===== src/rtl/down_counter_borrow.sv =====
// Loadable, cascadable down-counter with a one-cycle borrow pulse (bout) at terminal count.
// Latency: inputs sampled at a rising edge appear on the registered outputs right after that edge.
// Optional macro DOWN_COUNTER_AUTO_RELOAD_EN: reload from reload_reg on terminal and keep running; otherwise one-shot to DONE.
module down_counter_borrow #(
  parameter int WIDTH = 4
) (
  input  logic             clk,
  input  logic             rstn,
  input  logic             load,
  input  logic [WIDTH-1:0] load_val,
  input  logic             start,
  input  logic             stop,
  input  logic             cin,
  output logic [WIDTH-1:0] nums,
  output logic             bout,
  output logic             busy,
  output logic             done
);

  typedef enum logic [1:0] {
    IDLE = 2'd0,
    RUN  = 2'd1,
    DONE = 2'd2
  } state_t;

  state_t           state_q, state_d;
  logic [WIDTH-1:0] nums_q, nums_d;
  logic [WIDTH-1:0] reload_q, reload_d;
  logic             bout_q, bout_d;

  // State, count, reload value and borrow registers; async active-low clear.
  always_ff @(posedge clk or negedge rstn) begin
    if (!rstn) begin
      state_q  <= IDLE;
      nums_q   <= '0;
      reload_q <= '0;
      bout_q   <= 1'b0;
    end else begin
      state_q  <= state_d;
      nums_q   <= nums_d;
      reload_q <= reload_d;
      bout_q   <= bout_d;
    end
  end

  // Next-state and datapath: load beats stop beats start beats cin.
  always_comb begin
    state_d  = state_q;
    nums_d   = nums_q;
    reload_d = reload_q;
    bout_d   = 1'b0;
    if (load) begin
      nums_d   = load_val;
      reload_d = load_val;
      state_d  = IDLE;
    end else begin
      case (state_q)
        IDLE: begin
          // A zero preset has nothing to count, so it completes without a borrow.
          if (start) begin
            state_d = (nums_q != '0) ? RUN : DONE;
          end
        end
        RUN: begin
          // A cin arriving together with stop is dropped.
          if (stop) begin
            state_d = IDLE;
          end else if (cin) begin
            // Terminal is detected at 1 so the count never wraps below zero.
            if (nums_q == WIDTH'(1)) begin
              bout_d = 1'b1;
`ifdef DOWN_COUNTER_AUTO_RELOAD_EN
              nums_d = reload_q;
`else
              nums_d  = '0;
              state_d = DONE;
`endif
            end else begin
              nums_d = nums_q - WIDTH'(1);
            end
          end
        end
        DONE: begin
          // Parked at zero until the next load.
          state_d = DONE;
        end
        default: begin
          state_d = IDLE;
        end
      endcase
    end
  end

  assign nums = nums_q;
  assign bout = bout_q;
  assign busy = (state_q == RUN);
  assign done = (state_q == DONE);

endmodule


===== config.mk =====
export PLATFORM = asap7
export DESIGN_NAME = down_counter_borrow
export DESIGN_NICKNAME = d
export VERILOG_FILES = /design/src/rtl/down_counter_borrow.sv
export SDC_FILE = /design/constraint.sdc
export NUM_CORES = 1
export LEC_CHECK = 0
export BUFFER_PORTS_ARGS = -buffer_cell BUFx4_ASAP7_75t_R
export CAP_MARGIN = 20
export CORE_MARGIN = 0.75
export CORE_UTILIZATION = 40
export CORNER = WC
export DETAILED_ROUTE_END_ITERATION = 8
export PLACE_DENSITY_LB_ADDON = 0.25
export SYNTH_ARGS = -nofsm -noshare
export SYNTH_HDL_FRONTEND = slang
export SYNTH_SLANG_ARGS = --single-unit

===== constraint.sdc =====
# times in ps, capacitances in fF
create_clock -name clk -period 300 [get_ports clk]
set_clock_uncertainty 10 [all_clocks]
set_input_delay 15 -clock clk [delete_from_list [all_inputs] [get_ports clk]]
set_output_delay 15 -clock clk [all_outputs]
set_load 1 [all_outputs]

# Word level (Yosys, flattened, before mapping)
# Index checks and enable logic that the tools add are counted.
[word_totals]
ff_bits = 7
inputBits = 10
out_inout_bits = 7
word_cells = 34
[op_classes]
n_addsub = 1
n_eq_ne = 7
n_mux = 17
n_reduce_logical = 6
[ops]
columns = ["cell", "n"]
rows = [
  ["4-bit two-way mux", 5],
  ["2-bit two-way mux", 6],
  ["2-bit case mux with 3 select lines", 1],
  ["3-bit AND reduction", 2],
  ["1-bit two-way mux", 5],
  ["4-bit by 1-bit equality test with 1-bit output (second input constant)", 1],
  ["4-bit by 3-bit inequality test with 1-bit output (second input constant)", 1],
  ["4-bit inequality test (second input constant)", 1],
  ["2-bit nonzero test", 2],
  ["4-bit nonzero test", 1],
  ["4-bit by 1-bit subtractor with 4-bit output (second input constant)", 1],
  ["3-bit inequality test (second input constant)", 1],
  ["2-bit by 1-bit equality test with 1-bit output (second input constant)", 1],
  ["2-bit equality test (second input constant)", 1],
  ["2-bit logical NOT", 1],
  ["2-bit inequality test (second input constant)", 1],
]

# Depth between registers and ports, before layout
# Gate-level depths: netlist of run 1.
[logic_depth]
word_depth = 6
ltp_mapped = 5
ltp_nobuf = 4

# Least setup slack after synthesis of run 1
# No wires, ideal clock.
[synth_path]
kind = "register -> register"
start = "reg state_q[0]"
end = "reg nums_q[2], in the netlist nums[2]"
setup_time_ps = 33.9
t_arrival_ps = 278.2
required_time_ps = 256.1
setup_slack_ps = -22.1
stages_incl_launch_ff = 5
n_path_buf = 0
period_less_slack_ps = 322.1
path_cell_list = "DFFASRHQNx1 > INVx1 > AND5x1 > XNOR2x1 > AO21x2"
[synth_via]
elab_chain_cells = 3
[synth_rtl]
columns = ["element", "line_no", "rtl"]
rows = [
  ["start, declared", "26", "state_t state_q, state_d;"],
  ["start signal, assigned", "39", "state_q <= state_d;"],
  ["2-bit by 1-bit equality test with 1-bit output", "57", "case (state_q)"],
  ["2-bit nonzero test (no line)", "-", ""],
  ["3-bit AND reduction (no line)", "-", ""],
  ["end signal, assigned", "40", "nums_q <= nums_d;"],
  ["end, declared", "27", "logic [WIDTH-1:0] nums_q, nums_d;"],
]
# No other way between the ends.
# A chain may end at the register's enable or synchronous reset.

# Final worst setup path of run 1
[layout_path]
start = "reg state_q[0]"
end = "reg state_q[1]"
[layout_via]
elab_chain_cells = 3
word_cells_on_any_way = 9
classes_between = "eq/ne (5); mux (2); reduce/logical (2)"
[layout_rtl]
columns = ["element", "line_no"]
rows = [
  ["2-bit by 1-bit equality test with 1-bit output (tied with other cells)", "57"],
  ["4-bit by 3-bit inequality test with 1-bit output (no line) (tied with other cells)", "-"],
  ["3-bit AND reduction (no line) / 2-bit two-way mux (equally long branches)", "-"],
]
# Parallel ways exist; a longest one is shown, timed or not.

==> out/metrics.yaml, run 1 <==
cts_tree: "done"
async_flop_share: 1.000
drive_gt1_frac: 0.5632
cp_data_arrival_time_ps: 338
synthCells: 49
reg2reg_to: "state_q[1]"
synthAdderAreaFrac: 0
synth-seq-cells: 7
cts.path.max_buffers: 2
std_cell_rows: 15
grt_use_total: 0.06432
num_vias: 596
cp.required_ps: 339
grt_pass1_vias: 569
final_cell_mix: "16 x BUFx4, 13 x BUFx2"
antenna_cells: 0
nFillCells: 88
vdd_drop_max_v: 0.002020
max_freq_mhz: 3348
holdPathEnd: "nums[3]"
cts_sinks: 7
worst_slack_ps: 1.277
synth-simple-area-share: 0.2618
slew-limit-headroom: 0.8345
drc: 0
synthXorXnorAreaFrac: 0.07511
yosysTopAreaCellShare: 0.3906
synth_comb_area_leader: "simple AND/OR/NAND/NOR gates"
cts_root_buf: "BUFx2"
postSynthAreaPerCell_sq_um: 0.1387
post-dp-hpwl_microns: 104.6
io_pins: 17
final_common_cell: "BUFx4"
synth.distinct_cells: 20
synth_compound_area_frac: 0.1738
start_util: 0.4088
end_kind: "register"
setup_viol: 0
die_area_sq_um: 31.60
wirelength_microns: 137
maxSlewViolCount: 0
r2r_start: "state_q[0]"
hold_slack_ps: 10.56
ys_warn_count: 1
nNetsFinal: 98
p_leak_uw: 0.1151
pre_cts_ws_ps: -15.29
clock_latency_ps: 55
drv_cap: 0
via_per_inst: 5.094
r2r_cells: 4
crit_type: "reg -> reg"
place_congestion: 0.4962
hold_start: "load"
finalHoldViolCount: 0
hold_path_class: "in -> reg"
fin_crit_sh: 0.9957
r2r_slack_ps: 1
yosysSeqAreaShare: 0.3906
hold_depth: 3
grt_remaining_overflow: 0
fin_crit_ps: 298.7
yosysTopAreaCell: "DFFASRHQNx1"
area_growth_pct: 60.52
outcome: "finished, final reports clean"
path_clk_slew_ps: 24
drt-initial-drc-count: 9
antenna_left: 0
die-height_microns: 5.621
synth.area.top_cells: "DFFASRHQNx1 39%, AND2x2 9.0%, AO21x1 5.2%, AOI211x1 5.2%, INVx1 5.2%"
portBuffers: 16
grt_max_degree: 8
final_util: 0.6561
worstPathMaxFanout: 4
ys.flop_type: "DFFASRHQNx1"
rsz0062_at_grt: "true"
powerDensity_nw_per_um2: 5819
die_w_microns: 5.621
mappedNetlistArea_sq_um: 6.794
cts_buffers: 3
grt_pass1_wl_microns: 230
avgRoutedWirePerCell_microns: 1.171
firstDrtPassIters: 2
tightest_slew_ps: 52.97
start_kind: "register"
core_area_sq_um: 16.62
htree_levels: 1
[worst max path at each step]
| stage | start | endpoint | slack, ps | cells after the start |
|---|---|---|---|---|
| 6_report | state_q[0] | state_q[1] | 1 | 4 |
| 5_1_grt | state_q[0] | state_q[1] | -4 | 4 |
| 4_1_cts | nums[1] | nums[2] | -4 | 4 |
| 3_5_place_dp | nums[1] | nums[2] | -15 | 4 |
| 3_3_place_gp | nums[1] | nums[2] | -10 | 4 |
| 2_1_floorplan | state_q[1] | state_q[1] | -13 | 4 |
[registers in the layout, indices dropped and copies added, names as in the netlist]
register and cells:
bout 1, nums 4, state_q 2
[layout make-up]
cell class                 count  area (sq um)  area share
multi-input combinational     30         3.645      0.3342
sequential                     7         2.654      0.2433
timing repair buffer          29         2.639      0.2420
tap                           30        0.8748     0.08021
inverter                      10        0.4957     0.04545
tie                            7        0.3062     0.02807
clock buffer                   4        0.2916     0.02674
[synth_stat cells, types with 2 or more instances]
library cell	number
XNOR2x1	2
AO21x1	4
OA211x2	2
DFFASRHQNx1	7
AND2x2	7
AND3x1	2
AND4x1	3
INVx1	8
AOI211x1	2
NAND2x1	2
[kinds of logic (layout without fill, tap and decap cells)]
family                    Yosys count  in the layout
and+or+nand+nor                    17             17
buffers and inverters              11             43
AOI/OAI and AO/OA                  10             10
DFF                                 7              7
xor gates and xnor gates            3              3
other                               1              7
[critical path, cell delays in order (launching register included)]
cell and delay, ps:
DFFASRHQNx1 101, BUFx3 43, AO21x1 34, OA211x2 51, OA211x2 54
[repair_timing]
| action | CTS | global route |
|---|---|---|
| endpoints found under the setup margin | 6 | 6 |
| setup buffers | 2 | 1 |
| resized for setup | 0 | 1 |
| hold buffers | 5 | 2 |
| hold endpoints to repair | 10 | 1 |
| cloned | 0 | 0 |
| pin swaps | 0 | 2 |
[power breakdown]
part	switching (uW)	internal (uW)	leakage, uW
registers	1.19	18.4	0.0156
logic	10.8	14.5	0.0958
clock network	8.07	10.4	0.00377
[layer usage]
layer | GRT usage | vias to the layer above | part of all wire | wire length [microns]
M5 | 0.04128 | 0 | 0.051 | 7
M6 | 0 | 0 | 0 | 0
M1 | - | 231 | - | -
M7 | 0 | - | 0 | 0
M3 | 0.1275 | 26 | 0.50 | 69
M4 | 0.01912 | 11 | 0.066 | 9
M2 | 0.1283 | 328 | 0.36 | 50
[per-stage QoR]
stage	TNS, ps	instances	power (uW)	area [sq um]
after detailed placement	-23.68	104	42.97	9.914
after global placement	-15.11	104	42.85	9.914
after global routing	-12.08	117	66.61	10.91
after CTS	-3.605	115	63.19	10.73
after floorplan	-30.93	55	34.14	7.246
final	0	117	63.47	10.91
(Power assumes the default switching activity.)
==> run 2: changes to the inputs <==
- clock period: 300 -> 260 ps (I/O delays scaled with it)
==> run 2 against run 1 <==
  * The run now ends with negative setup slack unresolved
  * Power rose by 31%
  * Wire length up 15%
  * Clock power rose by 18%
  * Die area unchanged
  * Sequential share of layout area is 2.8 points lower
  * Global-route usage up 0.65 points
  * Largest cell class unchanged
  * Largest power group unchanged
==> out/metrics.yaml, run 2 (same netlist as run 1, synthesis figures left out) <==
cp.required_ps: 300  # -40 ps
finalHoldViolCount: 0  # unchanged
end_kind: "register"
hold_slack_ps: 4.897  # -5.665 ps
tightest_slew_ps: 54.86  # +1.890 ps
die_area_sq_um: 31.60  # unchanged
hold_path_class: "in -> reg"
rsz0062_at_grt: "true"
outcome: "complete, but fails checks"
io_pins: 17  # unchanged
pre_cts_ws_ps: -51.39  # -36.10 ps
largest_reg_flops: 4  # unchanged
max_freq_mhz: 3220  # -3.8%
antenna_left: 0  # unchanged
powerDensity_nw_per_um2: 6733  # +16%
fin_crit_sh: 1.195  # +0.1989
start_kind: "register"
grt_max_degree: 8  # unchanged
clockPowerShare: 0.263  # -0.029
place_area_sq_um: 10.37  # +4.6%
p_seq_frac: 0.275  # -0.034
htree_levels: 1  # unchanged
combPwrFrac: 0.462  # +0.062
avgRoutedWirePerCell_microns: 1.256  # +7.3%
drt-initial-drc-count: 10  # +1
drive_gt1_frac: 0.6737  # +0.1105
cts_buffers: 3  # unchanged
die_w_microns: 5.621  # unchanged
p_leak_uw: 0.1528  # +33%
std_cell_rows: 15  # unchanged
grt_remaining_overflow: 0  # unchanged
fin_crit_ps: 310.6  # +11.88 ps
setup_viol: 10  # +10
failed_checks: "negative setup slack"
vdd_drop_max_v: 0.002654  # +31%
die-height_microns: 5.621  # unchanged
final_cell_mix: "15 x BUFx2, 12 x BUFx4, 9 x BUFx6f"
final_util: 0.7430  # +0.08684
maxSlewViolCount: 0  # unchanged
num_vias: 641  # +7.6%
cp_data_arrival_time_ps: 350  # +12 ps
portBuffers: 16  # unchanged
tns_ps: -355.0  # -355.0 ps
cts_sinks: 7  # unchanged
wirelength_microns: 157  # +15%
post-dp-hpwl_microns: 108.6  # +3.8%
drv_cap: 0  # unchanged
core_area_sq_um: 16.62  # unchanged
cts_tree: "done"
worst_slack_ps: -50.60  # -51.88 ps
cts.path.max_buffers: 2  # unchanged
grt_use_total: 0.07079  # +0.006468
area_growth_pct: 81.77
via_per_inst: 5.128  # +0.67%
crit_type: "reg -> reg"
clock_latency_ps: 56  # about the same
worstPathMaxFanout: 4  # unchanged
antenna_cells: 0  # unchanged
place_congestion: 0.4835  # -2.6%
cts_root_buf: "BUFx2"
nFillCells: 92  # +4.5%
drc: 0  # unchanged
nNetsFinal: 106  # +8.2%
p_switching_uw: 26.37  # +32%
design_area_sq_um: 12.35  # +13%
grt_pass1_wl_microns: 252  # +9.6%
path_clk_slew_ps: 25  # about the same
final_common_cell: "BUFx2"
grt_pass1_vias: 612  # +7.6%
slew-limit-headroom: 0.8286  # -0.005905
start_util: 0.4088  # unchanged
firstDrtPassIters: 2  # unchanged
switching_share: 0.3172  # +0.001196
internal_power_uw: 56.63  # +31%
## run 2: cell count changes in the layout (fill, tap and decap cells not counted), moves of 2 or more
cell / change
BUFx6f: +9
BUFx2: +2
AND3x1: -2
INVx1: -5
BUFx4: -4
INVx2: +4
## run 2: timing repair
action                                  in CTS  in global routing
resized for setup                           15                 11
hold buffers                                 7                  0
pin swaps                                    0                  2
endpoints found under the hold margin       10                  0
endpoints found under the setup margin      12                 13
setup buffers                                4                  1
## run 2: final timing paths
kind                       startpoint          to  slack (ps)  cells after the start
min                              load     nums[3]           5                      3
max in group asynchronous        rstn  state_q[1]         200                      4
min in group asynchronous        rstn     nums[3]          19                      4
max reg2reg                state_q[1]  state_q[1]         -51                      5
min reg2reg                   nums[3]     nums[3]         115                      3
max                        state_q[1]  state_q[1]         -51                      5
## run 2: layout make-up
| type | instances | area [sq um] | area share |
|---|---|---|---|
| inverters | 10 | 0.5832 | 0.04723 |
| well taps | 30 | 0.8748 | 0.07084 |
| multi-input cells | 30 | 3.835 | 0.3105 |
| flip-flops and latches | 7 | 2.654 | 0.2149 |
| clock buffers | 4 | 0.2916 | 0.02361 |
| repair buffers | 37 | 3.805 | 0.3081 |
| tie cells | 7 | 0.3062 | 0.02479 |
## run 2: power groups by stage
stage / sequential, uW / clock [uW] / combinational [uW]
5_1_grt: 23.0 / 23.3 / 40.1
3_3_place_gp: 23.3 / 0 / 28.7
4_1_cts: 22.8 / 21.8 / 35.0
3_5_place_dp: 23.4 / 0 / 28.8
2_1_floorplan: 24.7 / 0 / 14.7
6_report: 22.9 / 21.9 / 38.4
## run 2: worst max-delay path, stage by stage, from the launching register on
cell and delay [ps]:
DFFASRHQNx1 93, BUFx6f 38, BUFx6f 28, AO21x1 29, OA211x2 51, OA211x2 54
## run 2: stage by stage
step / total power, uW / std cells
floorplan: 39.41 / 55
global placement: 52.02 / 109
detailed placement: 52.12 / 109
CTS: 79.58 / 124
global route: 86.38 / 125
finish: 83.15 / 125
## run 2: routing by layer
| layer | share of wire | routed length (microns) | up-vias | track usage |
|---|---|---|---|---|
| M7 | 0 | 0 | - | 0 |
| M6 | 0 | 0 | 0 | 0 |
| M5 | 0.051 | 8 | 0 | 0.03823 |
| M4 | 0.096 | 15 | 11 | 0.02206 |
| M3 | 0.50 | 78 | 43 | 0.1433 |
| M2 | 0.34 | 54 | 340 | 0.1432 |
| M1 | - | - | 247 | - |
==> run 3: changes to the inputs <==
- CELL_PAD_IN_SITES_DETAIL_PLACEMENT: unset -> 1
- CELL_PAD_IN_SITES_GLOBAL_PLACEMENT: unset -> 1
- CORE_UTILIZATION: 40 -> 34
==> run 3 against run 2 <==
  * The run still ends with negative setup slack unresolved
  * Critical path depth unchanged
  * Global-route usage decreased by 0.31 points
  * Hold slack improved by 3.9 ps
  * Largest power group unchanged
  * Highest routed layer unchanged
==> out/metrics.yaml, run 3 (same netlist as run 1, synthesis figures left out) <==
r2r_cells: 5  # unchanged
wirelength_microns: 169  # +7.6%
cts.path.max_buffers: 2  # unchanged
grt_remaining_overflow: 0  # unchanged
cp_cell_sequence: "BUFx6f -> BUFx6f -> AND5x2 -> XNOR2x1 -> AO21x1"
path_clk_slew_ps: 24  # about the same
start_util: 0.3552  # -0.05359
die-height_microns: 5.970  # +6.2%
crit_type: "reg -> reg"
largest_reg_flops: 4  # unchanged
pre_cts_ws_ps: -38.18  # +13.21 ps
grt_pass1_vias: 650  # +6.2%
slew-limit-headroom: 0.8215  # -0.007098
cts_sinks: 7  # unchanged
nNetsFinal: 105  # -0.94%
holdPathEnd: "nums[3]"
multi_input_area_sq_um: 3.776  # -1.5%
io_pins: 17  # unchanged
nFillCells: 149  # +62%
wl_m4_microns: 7  # -53%
cts_tree: "done"
layout.area.seq_sq_um: 2.654  # unchanged
wl_m3_microns: 84  # +7.7%
cts_buffers: 3  # unchanged
reg2reg_to: "nums[1]"
htree_levels: 1  # unchanged
clock_latency_ps: 55  # about the same
std_cell_rows: 16  # +1
hold_start: "load"
r2r_slack_ps: -52  # -2 ps
via_per_inst: 4.913  # -4.2%
cts_root_buf: "BUFx2"
drive_gt1_frac: 0.6702  # -0.003471
finalHoldViolCount: 0  # unchanged
slowest_delay_ps: 90  # -3 ps
end_kind: "register"
final_cell_mix: "14 x BUFx2, 12 x BUFx4"
cp_slowest_cell: "DFFASRHQNx1"
cp.required_ps: 277  # -23 ps
drv_cap: 0  # unchanged
tns_ps: -365.0  # -9.993 ps
drc: 0  # unchanged
grt_pass1_wl_microns: 285  # +13%
die_area_sq_um: 35.64  # +13%
worstPathMaxFanout: 4  # unchanged
antenna_left: 0  # unchanged
portBuffers: 16  # unchanged
num_vias: 619  # -3.4%
maxSlewViolCount: 0  # unchanged
final_common_cell: "BUFx2"
antenna_cells: 0  # unchanged
final_util: 0.6349  # -0.1081
r2r_start: "state_q[1]"
drt-initial-drc-count: 6  # -4
firstDrtPassIters: 2  # unchanged
cp_data_arrival_time_ps: 329  # -21 ps
worst_slack_ps: -52.41  # -1.805 ps
p_leak_uw: 0.1447  # -5.3%
drt-m2-wl_microns: 65  # +20%
outcome: "complete, but fails checks"
tightest_slew_ps: 57.13  # +2.271 ps
max_freq_mhz: 3201  # -0.58%
rsz0062_at_grt: "true"
post-dp-hpwl_microns: 118.7  # +9.3%
vdd_drop_max_v: 0.002580  # -2.8%
powerDensity_nw_per_um2: 6756  # +0.34%
fin_crit_sh: 1.202  # +0.006941
avgRoutedWirePerCell_microns: 1.341  # +6.8%
failed_checks: "negative setup slack"
cp_common_cell: "BUFx6f"
die_w_microns: 5.970  # +6.2%
fin_crit_ps: 312.4  # +1.805 ps
place_congestion: 0.4620  # -4.4%
hold_path_class: "in -> reg"
hold_depth: 3  # unchanged
start_kind: "register"
setup_viol: 10  # unchanged
grt_max_degree: 8  # unchanged
area_growth_pct: 78.76
grt_use_total: 0.06769  # -0.003098
core_area_sq_um: 19.13  # +15%
-- run 3: cell types whose count changed in the layout (fill, tap and decap cells not counted), sizes merged --
| cell | change |
|---|---|
| BUF | -1 |
-- run 3: routing by layer --
metal  track usage  share of wire
M7               0              0
M6               0              0
M5         0.04487          0.071
M4        0.009852          0.041
M3          0.1423           0.50
M2          0.1321           0.38
-- run 3: power by group --
group / leakage (uW) / switching (uW) / total, uW / internal (uW)
Clock: 0.00377 / 9.57 / 21.6 / 12.0
Sequential: 0.0156 / 1.62 / 22.8 / 21.2
Combinational: 0.125 / 14.9 / 37.6 / 22.6
Total: 0.145 / 26.1 / 82.1 / 55.9
-- run 3: through the flow --
step | instance area (sq um) | cells | hold WS (ps) | total power [uW]
6_report | 12.15 | 126 | 8.783 | 82.06
5_1_grt | 12.15 | 126 | 11.25 | 85.31
4_1_cts | 11.93 | 126 | 7.158 | 80.26
3_5_place_dp | 10.37 | 110 | 8.074 | 52.12
3_3_place_gp | 10.37 | 110 | 8.040 | 51.90
2_1_floorplan | 7.261 | 55 | -25.25 | 39.41
-- run 3: layout make-up --
type | instances | area share
Clock buffer | 4 | 0.02401
Inverter | 10 | 0.04682
Multi-Input combinational cell | 30 | 0.3109
Sequential cell | 7 | 0.2185
Tap cell | 32 | 0.07683
Tie cell | 7 | 0.02521
Timing Repair Buffer | 36 | 0.2977
-- run 3: worst max path at each step --
stage,slack [ps],cells past startpoint,to,from
2_1_floorplan,-53,4,state_q[1],state_q[1]
3_3_place_gp,-36,4,state_q[1],state_q[0]
3_5_place_dp,-38,4,nums[2],nums[1]
4_1_cts,-49,5,nums[1],state_q[1]
5_1_grt,-59,5,nums[1],state_q[1]
6_report,-52,5,nums[1],state_q[1]
-- run 3: timing repair --
action,4_1_cts,5_1_grt
endpoints found under the hold margin,10,0
gates resized for setup,13,8
setup buffers,5,1
setup endpoints to repair,11,13
pin swaps,0,3
hold buffers,7,0
-- run 3: worst max-delay path, delay by kind of cell, from the launching register on --
kind	cells	cell delay (ps)
buffers and inverters	2	60
XOR/XNOR	1	35
AO/OA/AOI/OAI	1	30
flip-flops	1	90
AND/OR/NAND/NOR	1	58
